**src/rtl/alu_pkg.sv**
```systemverilog
// alu_pkg: definitions shared by the ALU datapath blocks.
//   div_state_t : sequencing states of the iterative divider
//   ALU_WIDTH   : default datapath width
//   ALU_OP_DIV  : ALU opcode that selects the divider
package alu_pkg;

    typedef enum logic [2:0] {
        ST_IDLE  = 3'd0,
        ST_RUN   = 3'd1,
        ST_ZERO  = 3'd2,
        ST_FIXUP = 3'd3,
        ST_DONE  = 3'd4
    } div_state_t;

    localparam int unsigned ALU_WIDTH  = 32;
    localparam logic [3:0]  ALU_OP_DIV = 4'b1101;

endpackage

```
**src/rtl/div_trial_sub.sv**
```systemverilog
// div_trial_sub: combinational (WIDTH+1)-bit trial subtractor for the divider.
// It is built as an adder with the subtrahend inverted and carry-in 1.
// Ports:
//   i_a      [WIDTH:0]    minuend (shifted partial remainder)
//   i_b      [WIDTH:0]    subtrahend (zero-extended divisor)
//   o_diff   [WIDTH-1:0]  low WIDTH bits of i_a - i_b
//   o_borrow              MSB of the (WIDTH+1)-bit difference; 1 means i_a < i_b
module div_trial_sub #(
    parameter int unsigned WIDTH = 32
) (
    input  logic [WIDTH:0]   i_a,
    input  logic [WIDTH:0]   i_b,
    output logic [WIDTH-1:0] o_diff,
    output logic             o_borrow
);

    logic [WIDTH:0] w_sum;

    // The minuend is always below twice the subtrahend, so the MSB of the
    // difference equals the borrow.
    assign w_sum    = i_a + ~i_b + {{WIDTH{1'b0}}, 1'b1};
    assign o_diff   = w_sum[WIDTH-1:0];
    assign o_borrow = w_sum[WIDTH];

endmodule

```
**src/rtl/seq_divider32.sv**
```systemverilog
// seq_divider32: iterative restoring divider, one quotient bit per clock, MSB first.
// Optional feature: define SEQ_DIVIDER32_SIGNED_EN to add the signed_op input
// (two's complement operands, with one extra FIXUP cycle on every operation).
// Ports:
//   clk, rst      clock, asynchronous active-high reset
//   start         request; sampled only when idle or finishing
//   dividend      numerator, captured on an accepted start
//   divisor       denominator, captured on an accepted start
//   signed_op     (optional) treat operands as two's complement
//   busy          high while the operation is in flight
//   done          one-cycle pulse when results become valid
//   quotient      result, held until the next done
//   remainder     result, held until the next done
//   div_by_zero   last operation had divisor 0
module seq_divider32
    import alu_pkg::*;
#(
    parameter int unsigned WIDTH = ALU_WIDTH,
    parameter int unsigned CNT_W = 6
) (
    input  logic             clk,
    input  logic             rst,
    input  logic             start,
    input  logic [WIDTH-1:0] dividend,
    input  logic [WIDTH-1:0] divisor,
`ifdef SEQ_DIVIDER32_SIGNED_EN
    input  logic             signed_op,
`endif
    output logic             busy,
    output logic             done,
    output logic [WIDTH-1:0] quotient,
    output logic [WIDTH-1:0] remainder,
    output logic             div_by_zero
);

    div_state_t       r_state;
    logic             r_busy;
    logic             r_done;
    logic             r_dbz;
    logic [WIDTH-1:0] r_quotient;
    logic [WIDTH-1:0] r_remainder;
    logic [WIDTH-1:0] r_q;
    logic [WIDTH-1:0] r_r;
    logic [WIDTH-1:0] r_divisor;
    logic [WIDTH-1:0] r_dividend;
    logic [CNT_W-1:0] r_cnt;
    logic             r_zero;

    logic [WIDTH-1:0] w_t;
    logic             w_borrow;
    logic [WIDTH-1:0] w_dvd_mag;
    logic [WIDTH-1:0] w_dsr_mag;

`ifdef SEQ_DIVIDER32_SIGNED_EN
    logic r_neg_q;
    logic r_neg_r;

    always_comb begin
        w_dvd_mag = dividend;
        w_dsr_mag = divisor;
        if (signed_op && dividend[WIDTH-1]) w_dvd_mag = '0 - dividend;
        if (signed_op && divisor[WIDTH-1])  w_dsr_mag = '0 - divisor;
    end
`else
    assign w_dvd_mag = dividend;
    assign w_dsr_mag = divisor;
`endif

    div_trial_sub #(
        .WIDTH(WIDTH)
    ) u_trial (
        .i_a      ({r_r, r_q[WIDTH-1]}),
        .i_b      ({1'b0, r_divisor}),
        .o_diff   (w_t),
        .o_borrow (w_borrow)
    );

    always_ff @(posedge clk or posedge rst) begin
        if (rst) begin
            r_state     <= ST_IDLE;
            r_busy      <= 1'b0;
            r_done      <= 1'b0;
            r_dbz       <= 1'b0;
            r_quotient  <= '0;
            r_remainder <= '0;
            r_q         <= '0;
            r_r         <= '0;
            r_divisor   <= '0;
            r_dividend  <= '0;
            r_cnt       <= '0;
            r_zero      <= 1'b0;
`ifdef SEQ_DIVIDER32_SIGNED_EN
            r_neg_q     <= 1'b0;
            r_neg_r     <= 1'b0;
`endif
        end else begin
            r_done <= 1'b0;
            case (r_state)
                ST_IDLE, ST_DONE: begin
                    // DONE publishes the finished result on the same edge that
                    // may accept the next request, giving back-to-back issue.
                    if (r_state == ST_DONE) begin
                        r_done      <= 1'b1;
                        r_quotient  <= r_q;
                        r_remainder <= r_r;
                        r_dbz       <= r_zero;
                    end
                    if (start) begin
                        r_dividend <= dividend;
                        r_divisor  <= w_dsr_mag;
                        r_q        <= w_dvd_mag;
                        r_r        <= '0;
                        r_cnt      <= CNT_W'(WIDTH);
                        r_zero     <= 1'b0;
                        r_busy     <= 1'b1;
`ifdef SEQ_DIVIDER32_SIGNED_EN
                        r_neg_q    <= signed_op & (dividend[WIDTH-1] ^ divisor[WIDTH-1]);
                        r_neg_r    <= signed_op & dividend[WIDTH-1];
`endif
                        r_state    <= (divisor == '0) ? ST_ZERO : ST_RUN;
                    end else begin
                        r_state <= ST_IDLE;
                    end
                end
                ST_RUN: begin
                    if (!w_borrow) begin
                        r_r <= w_t;
                        r_q <= {r_q[WIDTH-2:0], 1'b1};
                    end else begin
                        r_r <= {r_r[WIDTH-2:0], r_q[WIDTH-1]};
                        r_q <= {r_q[WIDTH-2:0], 1'b0};
                    end
                    r_cnt <= r_cnt - CNT_W'(1);
                    if (r_cnt == CNT_W'(1)) begin
`ifdef SEQ_DIVIDER32_SIGNED_EN
                        r_state <= ST_FIXUP;
`else
                        r_state <= ST_DONE;
                        r_busy  <= 1'b0;
`endif
                    end
                end
                ST_ZERO: begin
                    r_q     <= '1;
                    r_r     <= r_dividend;
                    r_zero  <= 1'b1;
                    r_busy  <= 1'b0;
                    r_state <= ST_DONE;
                end
`ifdef SEQ_DIVIDER32_SIGNED_EN
                ST_FIXUP: begin
                    if (r_neg_q) r_q <= '0 - r_q;
                    if (r_neg_r) r_r <= '0 - r_r;
                    r_busy  <= 1'b0;
                    r_state <= ST_DONE;
                end
`endif
                default: begin
                    r_busy  <= 1'b0;
                    r_state <= ST_IDLE;
                end
            endcase
        end
    end

    assign busy        = r_busy;
    assign done        = r_done;
    assign quotient    = r_quotient;
    assign remainder   = r_remainder;
    assign div_by_zero = r_dbz;

endmodule
```
**config.mk**
```make
export PLATFORM = ihp-sg13g2
export DESIGN_NAME = seq_divider32
export DESIGN_NICKNAME = d
export VERILOG_FILES = /design/src/rtl/alu_pkg.sv /design/src/rtl/div_trial_sub.sv /design/src/rtl/seq_divider32.sv
export SDC_FILE = /design/constraint.sdc
export NUM_CORES = 1
export LEC_CHECK = 0
export BUFFER_PORTS_ARGS = -buffer_cell sg13g2_buf_4
export CORE_MARGIN = 30
export CORE_UTILIZATION = 35
export CTS_BUF_LIST = sg13g2_buf_4 sg13g2_buf_8
export CTS_CLUSTER_DIAMETER = 100
export DETAILED_ROUTE_END_ITERATION = 10
export PLACE_DENSITY = 0.6
export SYNTH_ARGS = -nofsm -noshare
export SYNTH_HDL_FRONTEND = slang
export SYNTH_SLANG_ARGS = --single-unit
```
**constraint.sdc**
```tcl
create_clock -name clk -period 4.65 [get_ports clk]
set_input_delay 0.6975 -clock clk [delete_from_list [all_inputs] [get_ports clk]]
set_output_delay 0.6975 -clock clk [all_outputs]
set_load 0.005 [all_outputs]
```
==> results of run 1 <==
-- cell usage after synthesis, types with 5 or more instances --
cell and n:
buf_1 78, a221oi_1 13, or2_1 5, xnor2_1 32, nand2_1 103, o21ai_1 125, nand2b_1 36, and2_1 7
a21oi_1 86, mux2_1 69, a21o_1 11, a22oi_1 65, dfrbpq_1 205, inv_1 70, nor2_1 34, xor2_1 28
nor3_1 14, buf_2 8, nor2b_1 29, nand3_1 45, nor4_1 18, nand4_1 9
-- layer usage --
layer	GRT usage (%)	vias up	wire length [µm]
Metal5	0	-	6
Metal2	13.8	3915	20500
Metal4	0.0498	2	632
Metal3	11.6	129	21400
Metal1	-	4400	-
-- final cells by class --
cell class / count / area [µm²] / area share (%)
Clock buffer: 34 / 802 / 3.68
Inverter: 70 / 381 / 1.75
Multi-Input combinational cell: 746 / 7830 / 35.9
Sequential cell: 205 / 10000 / 46.1
Timing Repair Buffer: 246 / 2750 / 12.6
-- sequential cells by signal (all words and copies together) (netlist names), 3 cells and up --
signal      count
quotient       32
r_cnt           6
r_dividend     32
r_divisor      32
r_q            32
r_r            32
r_state         3
remainder      32
-- cells in the final DEF, fill, tap and decap left out, types with 13 or more instances in the layout --
| master | synthesis | final |
|---|---|---|
| dfrbpq_1 | 205 | 205 |
| inv_1 | 70 | 70 |
| a221oi_1 | 13 | 13 |
| buf_4 | 4 | 133 |
| nor2b_1 | 29 | 29 |
| nor2_1 | 34 | 34 |
| a21oi_1 | 86 | 86 |
| nor4_1 | 18 | 18 |
| nand3_1 | 45 | 45 |
| xor2_1 | 28 | 28 |
| buf_1 | 78 | 113 |
| xnor2_1 | 32 | 32 |
| o21ai_1 | 125 | 125 |
| mux2_1 | 69 | 69 |
| nand2_1 | 103 | 103 |
| buf_8 | 3 | 34 |
| nand2b_1 | 36 | 36 |
| nor3_1 | 14 | 14 |
| a22oi_1 | 65 | 65 |
-- logic make-up (layout without fill, tap and decap cells) --
logic type,count (synthesis),after routing,synth area share [%]
and+or+nand+nor,315,315,14.3
AOI/OAI and AO/OA,302,302,15.7
DFF,205,205,52.8
buffers and inverters,163,350,6.04
muxes,69,69,6.58
xor gates and xnor gates,60,60,4.58
-- critical path, stage by stage, from the launching register on --
cell      delay, ns
dfrbpq_1       0.23
nand2b_1       0.10
a221oi_1       0.23
o21ai_1        0.22
a21o_2         0.19
a21o_1         0.18
a21o_2         0.17
a21oi_1        0.09
a221oi_1       0.11
o21ai_1        0.23
buf_1          0.23
buf_1          0.17
buf_1          0.19
nand3_1        0.13
xor2_1         0.12
o21ai_1        0.08
-- through the flow --
step	power [mW]	instances	hold slack (ns)
after floorplan	5.79	1114	0.262
after global placement	6.67	1267	0.275
after detailed placement	6.69	1267	0.279
after CTS	7.70	1301	0.289
after global routing	8.11	1301	0.304
final	7.65	1301	0.289
-- how the worst max path moves through the flow --
stage	from	end	slack [ns]	depth (start not counted)
after floorplan	rst	busy	0.27	1
after global placement	r_r[4]	r_r[5]	1.98	14
after detailed placement	r_r[0]	r_r[3]	1.91	15
after CTS	r_r[0]	r_r[9]	1.87	15
after global routing	r_r[0]	r_r[7]	1.55	15
final	r_r[0]	r_r[3]	1.82	15
-- where the power goes --
group | switching, mW | internal, mW
Sequential | 0.413 | 3.50
Combinational | 1.46 | 1.30
Clock | 0.444 | 0.538
==> results.md, run 1 <==
* Status: completed
* Ys flop type: dfrbpq_1
* Fillers at roughly 3300
* WL per Instance at 32.7 µm
* Worst Max-Slew Pin Slew at 0.487 ns
* Pwr Density at roughly 350 nW/µm²
* Final worst slack at roughly 1.8 ns
* Synthesized netlist net count at about 1200
* Utilization after layout at between 40% and 50%
* Post-CTS sizing at 0
* Final design area excluding fillers at 21800 µm²
* Nets@finish at about 1400
* Final period util at about three fifths
* Yosys top cell by area: dfrbpq_1
* Num ports at ~130
* Initial Utilization at a little over a third
* Final GP Congestion at about 0.52
* Cells on worst reg2reg path at 15
* Max-cap violations at 0
* Average cell area after synthesis at between 15 and 20 µm²
* Hold Path Class: reg2reg
* R2R setup slack at ~1.8 ns
* Leak at 2120 nW
* Worst skew pair latency at between 0.2 and 0.3 ns
* Tap Count at 0
* Root Driver: buf_8
* RSZ-0062 raised after global routing: false
* Global-route wire length before repair at between 60000 and 70000 µm
* Distinct cells, synth at 33
* # diodes at 0
* Pre-Repair DR Iteration Count at 4
* Slew HR at 80.6%
* Cts hold-fix bufs at 0
* Crit path time final at approximately 2.8 ns
* DP HPWL at 34300 µm
* DR vias at between 8000 and 9000
* Aggregate global routing overflow at 0
* CTS H-Tree Depth at 2
* CP Class: reg2reg
* WP data arrival at around 3 ns
* Post-CTS Setup Inserts at 0
* Fmax at 354 MHz
* Core area at 53700 µm²
* Layout cell share with drive strength beyond 1 at between 10% and 20%
* Residual DRC count at 0
* Setup TNS at 0 ns
* Critical Path Fanout Max at 8
* CTS tree: built
* Total wire length at ~43000 µm
* FF-to-FF End: r_r[3]
* Initial DRC Count at 345
* Count of pins over their slew limit at 0
* Mapped Area at about 19000 µm²
* Post-DRT Antenna Nets at 0
* Vias in the first global route at between 8000 and 9000
* Hold path start: remainder[18]
* Reg2reg start: r_r[0]
* Pre-CTS worst setup slack at 1.91 ns
* Clock transition at path regs at roughly 0.03 ns
* Max VDD drop at between 0.003 and 0.004 V
* GR Util All Layers at approximately 6.3%
* Die height at between 200 and 300 µm
* Placed cell area at ~21000 µm²
* Hold Path End: remainder[18]
* Post-synthesis sequential area ratio at between 50 and 60%
* Hold path depth at 2
* Cell row count at a little over 60
* Yosys reg bits at 205
* Die area at ~86000 µm²
* CTS max path bufs at 3
* Top cell type's share of synthesized area at between 50% and 60%
* DIE WIDTH at approximately 300 µm
* Post-synthesis cell count at between 1000 and 1500
* DR vias/cell at between 6 and 7
* Max-fanout violation count at 0
* Area growth syn-to-layout at 14.6%
* CP endpoint kind: flip-flop
* # port buffers at about 130
* Startpoint Class: flip-flop
* Largest net degree at the start of global routing at 9
* Largest cells by area after synthesis: dfrbpq_1 53%, mux2_1 6.6%, o21ai_1 6.0%
* CP Data Required Time at approximately 4.8 ns
* Initial antenna violation count at 0
* Yosys warnings at 1
* Clock skew at 0.0104 ns
* Final Hold Fails at 0
* Clock sinks at between 200 and 250
* Num CTS Buffers at 31
* Setup Viol. Count Final at 0
No activity file was read; power rests on OpenSTA's default activity.
==> inputs of run 2 (changes only) <==
Settings changed: PLACE_DENSITY 0.6 to 0.58.
Clock period 4.65 ns to 2.95 ns, I/O delays scaled along.
==> results.md, run 2 (synthesized netlist as in run 1, its figures left out) <==
* Status: completed (unchanged)
* Worst Max-Slew Pin Slew at 0.404 ns (was 0.487 ns)
* Cts hold-fix bufs at 0 (unchanged)
* CTS tree: built (unchanged)
* Final Hold Fails at 0 (unchanged)
* DR vias/cell at 6.51 (was 6.49)
* Int Pwr at 8.42 mW (was 5.33 mW)
* Setup Viol. Count Final at 0 (unchanged)
* Psw at 3.64 mW (was 2.31 mW)
* Die area at 85900 µm² (unchanged)
* Area growth syn-to-layout at 15.0% (was 14.6%)
* Max-fanout violation count at 0 (unchanged)
* Pwr Density at 552 nW/µm² (was 351 nW/µm²)
* Clock power share at 12.8% (was 12.9%)
* Final period util at 87.6% (was 60.8%)
* Root Driver: buf_8 (unchanged)
* CP Data Required Time at 3.09 ns (was 4.79 ns)
* Setup TNS at 0 ns (unchanged)
* Seq pwr share at 51.2% (about the same)
* Nets@finish at 1375 (was 1367)
* Final GP Congestion at 0.523 (was 0.522)
* Commonest cells after routing, fill and taps aside: 205 x dfrbpq_1, 133 x buf_4, 125 x o21ai_1 (unchanged)
* Cells on worst reg2reg path at 14 (was 15)
* Post-DRT Antenna Nets at 0 (unchanged)
* Net Sw Frac at 30.2% (about the same)
* Max VDD drop at 0.0177 V (was 0.00374 V)
* Startpoint Class: flip-flop (unchanged)
* R2R setup slack at 0.37 ns (was 1.82 ns)
* Commonest non-fill, non-tap cell in the layout: dfrbpq_1 (unchanged)
* DP HPWL at 34700 µm (was 34300 µm)
* Hold path depth at 2 (unchanged)
* Setup crit start: r_r[4] (was r_r[0])
* Reg area at 10000 µm² (unchanged)
* Cell row count at 61 (unchanged)
* GR Util All Layers at 6.35% (was 6.33%)
* Clock sinks at 205 (unchanged)
* CTS max path bufs at 3 (unchanged)
* Pre-Repair DR Iteration Count at 4 (unchanged)
* Largest net degree at the start of global routing at 9 (unchanged)
* Tap Count at 0 (unchanged)
* Aggregate global routing overflow at 0 (unchanged)
* Num ports at 134 (unchanged)
* Die height at 293 µm (unchanged)
* WP data arrival at 2.72 ns (was 2.97 ns)
* Vias in the first global route at 8963 (was 8997)
* Post-CTS sizing at 0 (unchanged)
* Total wire length at 42500 µm (about the same)
* Num CTS Buffers at 31 (unchanged)
* Slew HR at 83.9% (was 80.6%)
* # port buffers at 133 (unchanged)
* Layout cell share with drive strength beyond 1 at 13.4% (was 13.2%)
* Leak at 2120 nW (about the same)
* Critical Path Fanout Max at 8 (unchanged)
* Hold Path Class: reg2reg (unchanged)
* DIE WIDTH at 293 µm (unchanged)
* WL per Instance at 32.5 µm (was 32.7 µm)
* Initial DRC Count at 420 (was 345)
* Hold Path End: remainder[24] (was remainder[18])
* Area of the multi-input gates at 7830 µm² (unchanged)
* Initial antenna violation count at 0 (unchanged)
* Clock skew at 0.00904 ns (was 0.0104 ns)
* CP endpoint kind: flip-flop (unchanged)
* Residual DRC count at 0 (unchanged)
* Max-cap violations at 0 (unchanged)
* Worst skew pair latency at 0.27 ns (about the same)
* Global-route wire length before repair at 63300 µm (was 63100 µm)
* Worst hold slack at 0.286 ns (was 0.289 ns)
* CP Class: reg2reg (unchanged)
* Fillers at 3282 (was 3306)
* DR vias at 8522 (was 8446)
* Reg2reg start: r_r[4] (was r_r[0])
* RSZ-0062 raised after global routing: false (unchanged)
* Initial Utilization at 35.4% (unchanged)
* Crit path time final at 2.58 ns (was 2.83 ns)
* Fmax at 387 MHz (was 354 MHz)
* FF-to-FF End: r_r[1] (was r_r[3])
* CTS H-Tree Depth at 2 (unchanged)
* Count of pins over their slew limit at 0 (unchanged)
* Logic pwr share at 36.0% (about the same)
* Core area at 53700 µm² (unchanged)
* Clock transition at path regs at 0.04 ns (was 0.03 ns)
* # diodes at 0 (unchanged)
* Hold path start: remainder[24] (was remainder[18])
* Post-CTS Setup Inserts at 0 (unchanged)
run 2: changes by cell type in the layout (fill, tap and decap cells not counted), sizes merged:
cell / change
buf: +8
run 2: through the flow:
step                      worst slack, ns  cells  utilization (%)  power, mW  cell area, µm²
after global placement              0.448   1275             39.2       10.5           21100
after CTS                           0.403   1309             40.7       12.1           21900
after global routing                0.166   1309             40.7       12.8           21900
after detailed placement            0.429   1275             39.2       10.6           21100
after floorplan                     0.536   1114                -       9.10           19000
final                               0.366   1309             40.7       12.1           21900
run 2: critical path, cell delays in order (launching register included):
cell and delay [ns]:
dfrbpq_1 0.24, nand2b_1 0.11, a221oi_1 0.17, o21ai_1 0.12
a221oi_1 0.25, a21o_1 0.24, a21o_2 0.15, a21oi_1 0.07
a221oi_1 0.23, or3_1 0.18, buf_1 0.17, buf_1 0.19
nand3_1 0.11, xor2_1 0.12, o21ai_1 0.10
run 2: layer usage:
layer	wire length, µm	vias to the layer above	track usage, %
Metal2	20200	3970	13.9
Metal4	744	0	0.00996
Metal3	21600	136	11.7
Metal1	-	4416	-
Metal5	0	-	0
run 2: how the worst max path moves through the flow:
stage                     endpoint
final                       r_r[1]
after global routing        r_r[8]
after CTS                   r_r[8]
after detailed placement    r_r[1]
after global placement      r_r[6]
after floorplan               busy
run 2: area by class of cell:
cell class              count  share of cell area, %
flip-flops and latches    205                   45.9
multi-input cells         746                   35.8
repair buffers            254                   12.9
clock buffers              34                   3.67
inverters                  70                   1.75
run 2: power groups by stage:
stage / Sequential (mW) / Clock, mW / Combinational (mW)
2_1_floorplan: 5.90 / 0 / 3.20
4_1_cts: 6.20 / 1.56 / 4.38
3_3_place_gp: 6.22 / 0 / 4.32
6_report: 6.18 / 1.54 / 4.35
3_5_place_dp: 6.24 / 0 / 4.34
5_1_grt: 6.31 / 1.66 / 4.85
==> inputs of run 3 (changes only) <==
Settings changed: CELL_PAD_IN_SITES_DETAIL_PLACEMENT set to 0, CELL_PAD_IN_SITES_GLOBAL_PLACEMENT set to 1, CORE_UTILIZATION 35 to 33, PLACE_DENSITY 0.58 to 0.65.
==> results.md, run 3 (synthesized netlist as in run 1, its figures left out) <==
* Status: completed (unchanged)
* Worst Max-Slew Pin Slew at 0.477 ns (was 0.404 ns)
* Root Driver: buf_8 (unchanged)
* Core area at 57000 µm² (was 53700 µm²)
* Final period util at 90.7% (was 87.6%)
* Crit path time final at 2.67 ns (was 2.58 ns)
* Commonest non-fill, non-tap cell in the layout: dfrbpq_1 (unchanged)
* Cts hold-fix bufs at 0 (unchanged)
* Cells on worst reg2reg path at 13 (was 14)
* CP endpoint kind: flip-flop (unchanged)
* CP Data Required Time at 3.10 ns (was 3.09 ns)
* R2R setup slack at 0.28 ns (was 0.37 ns)
* Max VDD drop at 0.00437 V (was 0.0177 V)
* Startpoint Class: flip-flop (unchanged)
* Max-fanout violation count at 0 (unchanged)
* Hold path start: quotient[12] (was remainder[24])
* Leak at 2320 nW (was 2120 nW)
* Layout cell share with drive strength beyond 1 at 13.3% (was 13.4%)
* GR Util All Layers at 6.22% (was 6.35%)
* Crit-path cells: nor2b_1 > nor4_2 > a221oi_1 > o21ai_1 > a21oi_1 > a21o_2 > a21oi_1 > a221oi_1 > o21ai_1 > buf_1 > nand4_1 > xor2_1 > o21ai_1 (was nand2b_1 > a221oi_1 > o21ai_1 > a221oi_1 > a21o_1 > a21o_2 > a21oi_1 > a221oi_1 > or3_1 > buf_1 > buf_1 > nand3_1 > xor2_1 > o21ai_1)
* Max-cap violations at 0 (unchanged)
* Max stage delay cell, worst path: o21ai_1 (was a221oi_1)
* DR vias/cell at 6.39 (was 6.51)
* Fmax at 374 MHz (was 387 MHz)
* Die area at 90100 µm² (was 85900 µm²)
* Residual DRC count at 0 (unchanged)
* Aggregate global routing overflow at 0 (unchanged)
* Commonest cells after routing, fill and taps aside: 205 x dfrbpq_1, 134 x buf_4, 125 x o21ai_1 (was 205 x dfrbpq_1, 133 x buf_4, 125 x o21ai_1)
* Tap Count at 0 (unchanged)
* Initial DRC Count at 350 (was 420)
* Max incr delay on CP at 0.38 ns (was 0.25 ns)
* Critical Path Stages at 13 (was 14)
* Global-route wire length before repair at 64600 µm (was 63300 µm)
* Final GP Congestion at 0.518 (was 0.523)
* Hold Path Class: reg2reg (unchanged)
* Total wire length at 43400 µm (was 42500 µm)
* Worst skew pair latency at 0.28 ns (was 0.27 ns)
* DP HPWL at 35000 µm (was 34700 µm)
* Setup crit start: r_r[11] (was r_r[4])
* CP Class: reg2reg (unchanged)
* Clock sinks at 205 (unchanged)
* Post-DRT Antenna Nets at 0 (unchanged)
* Largest net degree at the start of global routing at 9 (unchanged)
* CTS tree: built (unchanged)
* Count of pins over their slew limit at 0 (unchanged)
* Worst hold slack at 0.285 ns (was 0.286 ns)
* Post-CTS Setup Inserts at 0 (unchanged)
* Clock skew at 0.00992 ns (was 0.00904 ns)
* DR vias at 8345 (was 8522)
* FF-to-FF End: r_r[20] (was r_r[1])
* Setup Viol. Count Final at 0 (unchanged)
* CTS H-Tree Depth at 2 (unchanged)
* Buffers and inverters on the worst path at 1 (was 2)
* Top cell by count, worst path: o21ai_1 (was a221oi_1)
* Slew HR at 81.0% (was 83.9%)
* Die height at 300 µm (was 293 µm)
* # diodes at 0 (unchanged)
* CP top delay family: compound AO/OA/AOI/OAI gates (unchanged)
* Nets@finish at 1371 (was 1375)
* CTS max path bufs at 3 (unchanged)
* Cell row count at 63 (was 61)
* Post-CTS sizing at 0 (unchanged)
* Num CTS Buffers at 31 (unchanged)
* DIE WIDTH at 300 µm (was 293 µm)
* # port buffers at 133 (unchanged)
* Crit path capture: r_r[20] (was r_r[1])
* Initial Utilization at 33.3% (was 35.4%)
* Vias in the first global route at 9105 (was 8963)
* Critical Path Fanout Max at 8 (unchanged)
* RSZ-0062 raised after global routing: false (unchanged)
* Num ports at 134 (unchanged)
* Clock transition at path regs at 0.04 ns (about the same)
* Pwr Density at 553 nW/µm² (was 552 nW/µm²)
* WP data arrival at 2.82 ns (was 2.72 ns)
* Final Hold Fails at 0 (unchanged)
* Initial antenna violation count at 0 (unchanged)
* Reg2reg start: r_r[11] (was r_r[4])
* Setup TNS at 0 ns (unchanged)
* Pre-Repair DR Iteration Count at 4 (unchanged)
* WL per Instance at 33.3 µm (was 32.5 µm)
* Area growth syn-to-layout at 14.8% (was 15.0%)
## run 3: worst min-delay path by stage
stage                     to  cells past startpoint
2_1_floorplan       r_cnt[5]                      1
3_5_place_dp    quotient[15]                      2
6_report        quotient[12]                      2
4_1_cts          quotient[1]                      2
3_3_place_gp   remainder[16]                      2
5_1_grt          quotient[9]                      2
## run 3: tightest hold or removal path, cell delays in order (launching register included)
cell and delay [ns]:
dfrbpq_1 0.18, nand2_1 0.04, o21ai_1 0.04
## run 3: per-layer routing
layer / routed length [µm] / share of wire (%) / up-vias / global-route usage (%)
Metal5: 3 / 0.0069 / - / 0
Metal3: 21700 / 50 / 71 / 11.4
Metal4: 292 / 0.67 / 2 / 0
Metal1: - / - / 4390 / -
Metal2: 21400 / 49 / 3882 / 13.7
## run 3: area by class of cell
class | count | area (µm²)
fillers | 3589 | 35200
flip-flops and latches | 205 | 10000
multi-input cells | 746 | 7830
repair buffers | 250 | 2790
clock buffers | 34 | 802
inverters | 70 | 383
## run 3: power by group
group          switching, mW  internal (mW)
logic                   2.28           2.04
clock network          0.714          0.849
registers              0.662           5.52
## run 3: through the flow
stage	cell area [µm²]	utilization, %	total power [mW]	worst slack (ns)	instances
2_1_floorplan	19000	-	9.10	0.536	1114
3_3_place_gp	21000	36.9	10.5	0.377	1271
3_5_place_dp	21000	36.9	10.6	0.334	1271
4_1_cts	21800	38.3	12.2	0.315	1305
5_1_grt	21800	38.3	12.9	0.0519	1305
6_report	21800	38.3	12.1	0.275	1305
